==> src/rtl/colour_sensor_ctrl.sv <==
`timescale 1ns/1ps
// colour_sensor_ctrl: drives a TCS3200-style sensor, counts R/G/B pulses per gate window
// and classifies the sample into one of six colours (one-hot) or none.
module colour_sensor_ctrl #(
  parameter int SETTLE_CYCLES = 5_000,
  parameter int GATE_CYCLES   = 500_000,
  parameter int CNT_W         = 16,
  parameter int MIN_TOTAL     = 300,
  parameter int BROWN_TOTAL   = 1_200
) (
  input  logic       clk,
  input  logic       rst_n,
  input  logic       start,
  input  logic       sensor_out,
  output logic       s0,
  output logic       s1,
  output logic       s2,
  output logic       s3,
  output logic       led_on,
  output logic       busy,
  output logic [5:0] colour,
  output logic       p2_on,
  output logic       no_match,
  output logic       done
);
  localparam int TW = $clog2(GATE_CYCLES > SETTLE_CYCLES ? GATE_CYCLES : SETTLE_CYCLES) + 1;
  localparam logic [TW-1:0] SETTLE_LAST = TW'(SETTLE_CYCLES - 1);
  localparam logic [TW-1:0] GATE_LAST   = TW'(GATE_CYCLES - 1);
  typedef enum logic [2:0] {IDLE, SETTLE, COUNT, CLASSIFY, REPORT} state_t;
  state_t state_q, state_d;
  logic [1:0] filt_q, filt_d;
  logic [TW-1:0] tmr_q, tmr_d;
  logic [CNT_W-1:0] r_q, r_d, g_q, g_d, b_q, b_d;
  logic [5:0] colour_q, colour_d;
  logic [2:0] sync_q;
  logic rise;
  logic [CNT_W+1:0] tot, g4, r3;
  logic [CNT_W:0] g2;
  logic [5:0] cls;
  // sync_q[1:0] is the 2-FF synchroniser, sync_q[2] the previous value for edge detection
  assign rise = sync_q[1] & ~sync_q[2];
  always_comb begin
    tot = (CNT_W+2)'(r_q) + (CNT_W+2)'(g_q) + (CNT_W+2)'(b_q);
    g4  = {g_q, 2'b00};
    r3  = {1'b0, r_q, 1'b0} + {2'b00, r_q};
    g2  = {g_q, 1'b0};
    cls = 32'(tot) < 32'(MIN_TOTAL)           ? 6'b000000 :
          (b_q > r_q && b_q > g_q)            ? 6'b010000 :
          (g_q > r_q && g_q >= b_q)           ? 6'b100000 :
          g4 >= r3                            ? 6'b000100 :
          g2 >= {1'b0, r_q}                   ? 6'b001000 :
          32'(tot) < 32'(BROWN_TOTAL)         ? 6'b000010 : 6'b000001;
  end
  always_comb begin
    state_d  = state_q;
    filt_d   = filt_q;
    tmr_d    = tmr_q;
    r_d      = r_q;
    g_d      = g_q;
    b_d      = b_q;
    colour_d = colour_q;
    case (state_q)
      IDLE: if (start) begin
        state_d = SETTLE;
        filt_d  = 2'd0;
        tmr_d   = '0;
        r_d     = '0;
        g_d     = '0;
        b_d     = '0;
      end
      SETTLE: begin
        tmr_d   = tmr_q == SETTLE_LAST ? '0 : tmr_q + 1'b1;
        state_d = tmr_q == SETTLE_LAST ? COUNT : SETTLE;
      end
      COUNT: begin
        r_d = (rise && filt_q == 2'd0 && r_q != '1) ? r_q + 1'b1 : r_q;
        g_d = (rise && filt_q == 2'd1 && g_q != '1) ? g_q + 1'b1 : g_q;
        b_d = (rise && filt_q == 2'd2 && b_q != '1) ? b_q + 1'b1 : b_q;
        tmr_d = tmr_q == GATE_LAST ? '0 : tmr_q + 1'b1;
        if (tmr_q == GATE_LAST) begin
          filt_d  = filt_q == 2'd2 ? 2'd2 : filt_q + 2'd1;
          state_d = filt_q == 2'd2 ? CLASSIFY : SETTLE;
        end
      end
      CLASSIFY: begin
        colour_d = cls;
        state_d  = REPORT;
      end
      REPORT:  state_d = IDLE;
      default: state_d = IDLE;
    endcase
  end
  always_ff @(posedge clk or negedge rst_n) begin
    if (!rst_n) begin
      state_q  <= IDLE;
      filt_q   <= 2'd0;
      tmr_q    <= '0;
      r_q      <= '0;
      g_q      <= '0;
      b_q      <= '0;
      colour_q <= '0;
      sync_q   <= '0;
    end else begin
      state_q  <= state_d;
      filt_q   <= filt_d;
      tmr_q    <= tmr_d;
      r_q      <= r_d;
      g_q      <= g_d;
      b_q      <= b_d;
      colour_q <= colour_d;
      sync_q   <= {sync_q[1:0], sensor_out};
    end
  end
  // filter codes {s2,s3}: red 00, green 11, blue 01
  assign s0       = 1'b1;
  assign s1       = 1'b0;
  assign s2       = filt_q == 2'd1;
  assign s3       = filt_q != 2'd0;
  assign busy     = state_q != IDLE;
  assign led_on   = busy;
  assign done     = state_q == REPORT;
  assign p2_on    = done & |colour_q;
  assign no_match = done & ~|colour_q;
  assign colour   = colour_q;
endmodule
==> config.mk <==
export PLATFORM = ihp-sg13g2
export DESIGN_NAME = colour_sensor_ctrl
export DESIGN_NICKNAME = d
export VERILOG_FILES = /design/src/rtl/colour_sensor_ctrl.sv
export SDC_FILE = /design/constraint.sdc
export NUM_CORES = 1
export LEC_CHECK = 0
export ABC_AREA = 0
export BUFFER_PORTS_ARGS = -buffer_cell sg13g2_buf_2
export CAP_MARGIN = 20
export CORE_UTILIZATION = 55
export CTS_CLUSTER_DIAMETER = 40
export CTS_CLUSTER_SIZE = 8
export DETAILED_ROUTE_END_ITERATION = 7
export PLACE_DENSITY = 0.7
export SLEW_MARGIN = 30
export SYNTH_ARGS = -nofsm -noshare
export SYNTH_HDL_FRONTEND = slang
export SYNTH_SLANG_ARGS = --single-unit
export TNS_END_PERCENT = 1
==> constraint.sdc <==
create_clock -name clk -period 3.3 [get_ports clk]
set_clock_uncertainty 0.15 [all_clocks]
set_input_delay 0.66 -clock clk [delete_from_list [all_inputs] [get_ports clk]]
set_output_delay 0.66 -clock clk [all_outputs]
set_load 0.01 [all_outputs]
Word-level counts from Yosys, hierarchy flattened
Cells that the tools add are included.

Bits in registers: 82. Word-level logic and storage cells: 92. Bits of input ports: 4. Output and inout port bits: 15.

Add/subtract/negate cells: 8. Bitwise logic cells: 4. Mux-type cells: 26. Equality and inequality tests: 16. Reduce and logical (&&, ||, !) cells: 22. Magnitude comparators: 8.

Operators with widths (count): 16-bit case mux with 2 select lines (3); 16-bit two-way mux (4); 20-bit two-way mux (3); 20-bit case mux with 3 select lines (1); 16-bit by 1-bit adder with 16-bit output (second input constant) (3); 16-bit greater-than comparator (3); 16-bit != test (second input constant) (3); 17-bit by 16-bit adder with 18-bit output (2); 20-bit by 1-bit adder with 20-bit output (second input constant) (1); 20-bit by 13-bit equality test with 1-bit output (second input constant) (1); 20-bit by 19-bit equality test with 1-bit output (second input constant) (1); 18-bit >= comparator (1); 18-bit by 11-bit < comparator with 1-bit output (second input constant) (1); 18-bit by 9-bit < comparator with 1-bit output (second input constant) (1); 6-bit two-way mux (3); 16-bit by 16-bit adder with 17-bit output (1); 17-bit by 16-bit >= comparator with 1-bit output (1); 16-bit >= comparator (1); 2-bit two-way mux (6); 3-bit case mux with 4 select lines (1); 3-bit AND reduction (4); 2-bit != test (second input constant) (5); 1-bit logical AND (8); 4-bit two-way mux (2); 17 further kinds (24).

Depth between registers and ports, before layout
Word-level depth: 9. Gate-level depth with buffers: 20. Mapped depth without buffers: 14.

Worst setup path before layout
OpenSTA, ideal clock, no wires.

Path type: reg-to-reg. From: register b_q[0]. To: register colour_q[2], in the netlist colour[2]. Slack: 814 ps. Stages on the path, launching flop included: 20. Buffers on the path: 5. Required time: 3018 ps. Arrival: 2204 ps. Setup time: 132 ps. Period minus slack after synthesis: 2486 ps. Cells stage by stage: dfrbpq_1 buf_2 a21o_1 buf_2 nand4_1 a221oi_1 buf_2 nand2b_1 buf_2 nand4_1 a221oi_1 or2_1 buf_8 a21o_1 nand3_1 nor4_2 nand2_2 and4_2 nand4_1 nand4_1.

Cells in the longest elaborated chain, start to end: 5. Elaborated cells on any way between the ends: 10. Those cells by class: add/sub (1); order compare (4); mux (3); reduce/logical (2).

Ends and longest elaborated chain: start: declaration (line 33) `logic [CNT_W-1:0] r_q, r_d, g_q, g_d, b_q, b_d;`; start signal: assignment (line 100) `b_q <= '0;`; start signal: assignment (line 109) `b_q <= b_d;`; branches (longest 4 deep; another with 17-bit by 16-bit adder with 18-bit output); 6-bit two-way mux * (line 47) `cls = 32'(tot) < 32'(MIN_TOTAL) ? 6'b000000 :`; end signal: assignment (line 110) `colour_q <= colour_d;`; end: declaration (line 34) `logic [5:0] colour_q, colour_d;`.

Mark *: on every way between the ends. A chain may end at the register's enable or synchronous reset.

Worst setup path after layout
From: register r_q[2]. To: register colour_q[3], in the netlist colour[3].

Cells in the longest elaborated chain, start to end: 6. Elaborated cells on any way between the ends: 15. Those cells by class: add/sub (3); order compare (5); mux (5); reduce/logical (2).

Ends and longest elaborated chain: start: declaration (line 33); start signal: assignment (line 107) `r_q <= r_d;`; branches (longest 5 deep; another with 17-bit by 16-bit adder with 18-bit output); 6-bit two-way mux * (line 47).

Marked as above.

==> reports/summary.txt <==
most frequent cells in the layout: o21ai_1, nor2_1, nand2_1
Critical Path Fanout Max: 8
TritonRoute pass-1 iters: 5
Final Hold Viols: 0
Metal4 WL: 1860 um
antenna cells: 0
RSZ-0062 raised after global routing: false
TritonCTS clock tree: built
synthesized area per cell: 11.9 sq um
ANT nets after route: 0
cell taking the most area after synthesis: dfrbpq_1
Routed Metal2 length: 16600 um
Setup-failing EPs final: 0
Pint: 2.49 mW
fraction of the mapped netlist area in simple logic gates: 32.9%
core box area: 28000 sq um
Die Ht: 204 um
Critical Path AT: 3020 ps
Initial Utilization: 56.2%
Pleak: 789 nW
final worst slack: 325 ps
crit-path cells: buf_1 > a22oi_1 > nand2b_1 > a221oi_1 > a21oi_1 > o21ai_1 > mux2_1 > xnor2_1 > a221oi_1 > or4_1 > a22oi_1 > nand3b_1 > nand3_1 > nand4_1 > and4_1
Root Driver: buf_8
switching share of power: 26.8%
largest net degree at the start of global routing: 17
Final #Nets: 1348
clock power share: 31.6%
Cell Area, Synth: 15700 sq um
CP Buf/Inv Count: 1
Compound-Gate Fraction of Synth Area: 22.5%
post-synthesis mux area share: 1.86%
clock sink count: 82
full die area: 41700 sq um
fraction of layout cells with a size suffix above 1: 3.02%
number of port buffers: 16
crit path launch type: register
xor/xnor share of the synthesized area: 8.58%
initial antenna violation count: 0
Worst Tran Pin Value: 458 ps
DR vias/cell: 6.96
Overall Power: 3.41 mW
Yosys reg bits: 82
WP data required: 3340 ps
placed inst area: 15700 sq um
TritonCTS buffer count: 17
Hold WC Path Type: register to register
HPWL after detailed placement: 27700 um
CP Capture Type: register
Synth area leaders: dfrbpq_1, o21ai_1, nand2_1, nor2_1, xnor2_1
Yosys cell types: 36
delay of the slowest cell on the worst path: 310 ps
setup TNS: 0 ps
grt total ovfl: 0
CTS Hold Bufs: 0
Area growth, synth to finish: 5.16%
largest family of logic cells by synthesized area: simple AND/OR/NAND/NOR gates
Comb pwr share: 23.9%
synthesized instance count: 1318
Min Hold Slack: 43.5 ps
Max Cap Viol: 0
CP max stage cell: a221oi_1
io pins: 19
sequential element share of the synthesized area: 25.5%
Final Slew Violations: 0
switching power: 914 uW
row cnt: 44
DRC errors left: 0
Mapped Nets: 1322
Tap Cells: 0
latest clock arrival within the worst-skew pair: 300 ps
commonest non-fill, non-tap cell in the layout: o21ai_1
die width: 204 um
DR iter-0 viols: 700
Rel. slew slack: 81.7%
first-pass GRT wire length: 55400 um
Clock transition at path regs: 30 ps
design area: 16600 sq um
gr usage total: 11.0%
CTS H-tree lvls: 4
total number of vias: 9435
Flop pwr share: 44.5%
postcts setup bufs: 0
failing checks: max-fanout violations
fmax: 336 MHz
routed len/inst: 25.2 um
Routed WL: 34200 um
Pwr Density: 206 nW/um^2
crit path kind: register to register
Synth Warn #: 1
pre-CTS WS: 379 ps
area share of the largest cell type after synthesis: 25.5%
Main synth FF type: dfrbpq_1
RePlAce Congestion: 0.485
PostCTS Resize Cnt: 0
CP delay by family, top: compound AO/OA/AOI/OAI gates
Peak VDD IR: 0.00447 V
Longest Clk Path Bufs: 2
Metal3 routed WL: 15700 um
period utilisation layout: 90.1%
vias in the first global route: 8895
max-fanout violation count: 1
Period minus WS final: 2970 ps
status: complete, but fails checks
## final cells by class
cell class,count,area (sq um)
clock buffer,17,749
timing repair buffer,134,1010
clock inverter,14,76.2
sequential,82,4020
fill,1590,11500
multi-input combinational,1047,10400
tie,2,14.5
inverter,60,327
## sequential cells by signal, summed over array words and instances (netlist names)
register / count
g_q: 16
r_q: 16
filt_q: 2
colour: 6
b_q: 16
sync_q: 3
state_q: 3
tmr_q: 20
## worst reg2reg max path, stage delays in order (launching register included)
cell      delay, ps
dfrbpq_1        270
buf_1           210
a22oi_1          90
nand2b_1        160
a221oi_1        310
a21oi_1         140
o21ai_1         260
mux2_1          220
xnor2_1         120
a221oi_1        100
or4_1           230
a22oi_1         140
nand3b_1        120
nand3_1         100
nand4_1         140
and4_1          120
## stage by stage
stage	utilization [%]	instances
final	59.1	1356
after global routing	59.1	1356
after CTS	59.1	1356
after detailed placement	56.1	1325
after global placement	56.1	1325
after floorplan	-	1318
## synth_stat cells, drive strengths merged (32+ instances only)
library cell,instances
a21o,32
a21oi,90
a221oi,33
a22oi,33
buf,127
dfrbpq,82
inv,60
nand2,134
nand2b,36
nand3,74
nand4,40
nor2,132
nor3,42
o21ai,163
xnor2,66
## power groups by stage
stage | Combinational (mW) | Sequential, mW | Clock, mW
4_1_cts | 0.800 | 1.51 | 1.09
6_report | 0.815 | 1.52 | 1.08
5_1_grt | 0.904 | 1.53 | 1.13
3_3_place_gp | 0.781 | 1.52 | 0
3_5_place_dp | 0.795 | 1.53 | 0
2_1_floorplan | 0.656 | 1.48 | 0
## cell families (layout without fill, tap and decap cells)
family                 Yosys count  in the layout
multiplexers                    15             15
buffers and inverters          187            225
XOR/XNOR                        93             93
other                            2              2
flip-flops                      82             82
AND/OR/NAND/NOR                588            588
AO/OA/AOI/OAI                  351            351
## metal layers
metal	GRT usage, %	up-vias	part of all wire [%]
Metal1	-	4722	-
Metal2	27.1	4339	49
Metal5	0	-	0.050
Metal4	0.203	6	5.4
Metal3	17.8	368	46
## worst paths after layout
check                                     from                endpoint  slack, ps  cells past startpoint
max                         r_q[2]$_DFFE_PN0P_   colour[3]$_DFFE_PN0P_        330                     15
min                        sync_q[0]$_DFF_PN0_     sync_q[1]$_DFF_PN0_         40                      0
max reg2reg                 r_q[2]$_DFFE_PN0P_   colour[3]$_DFFE_PN0P_        330                     15
min reg2reg                sync_q[0]$_DFF_PN0_     sync_q[1]$_DFF_PN0_         40                      0
max in group asynchronous                rst_n      b_q[7]$_DFFE_PN0P_       1790                      4
min in group asynchronous                rst_n  state_q[1]$_DFFE_PN0P_        430                      1
No activity file was read; power rests on OpenSTA's default activity.
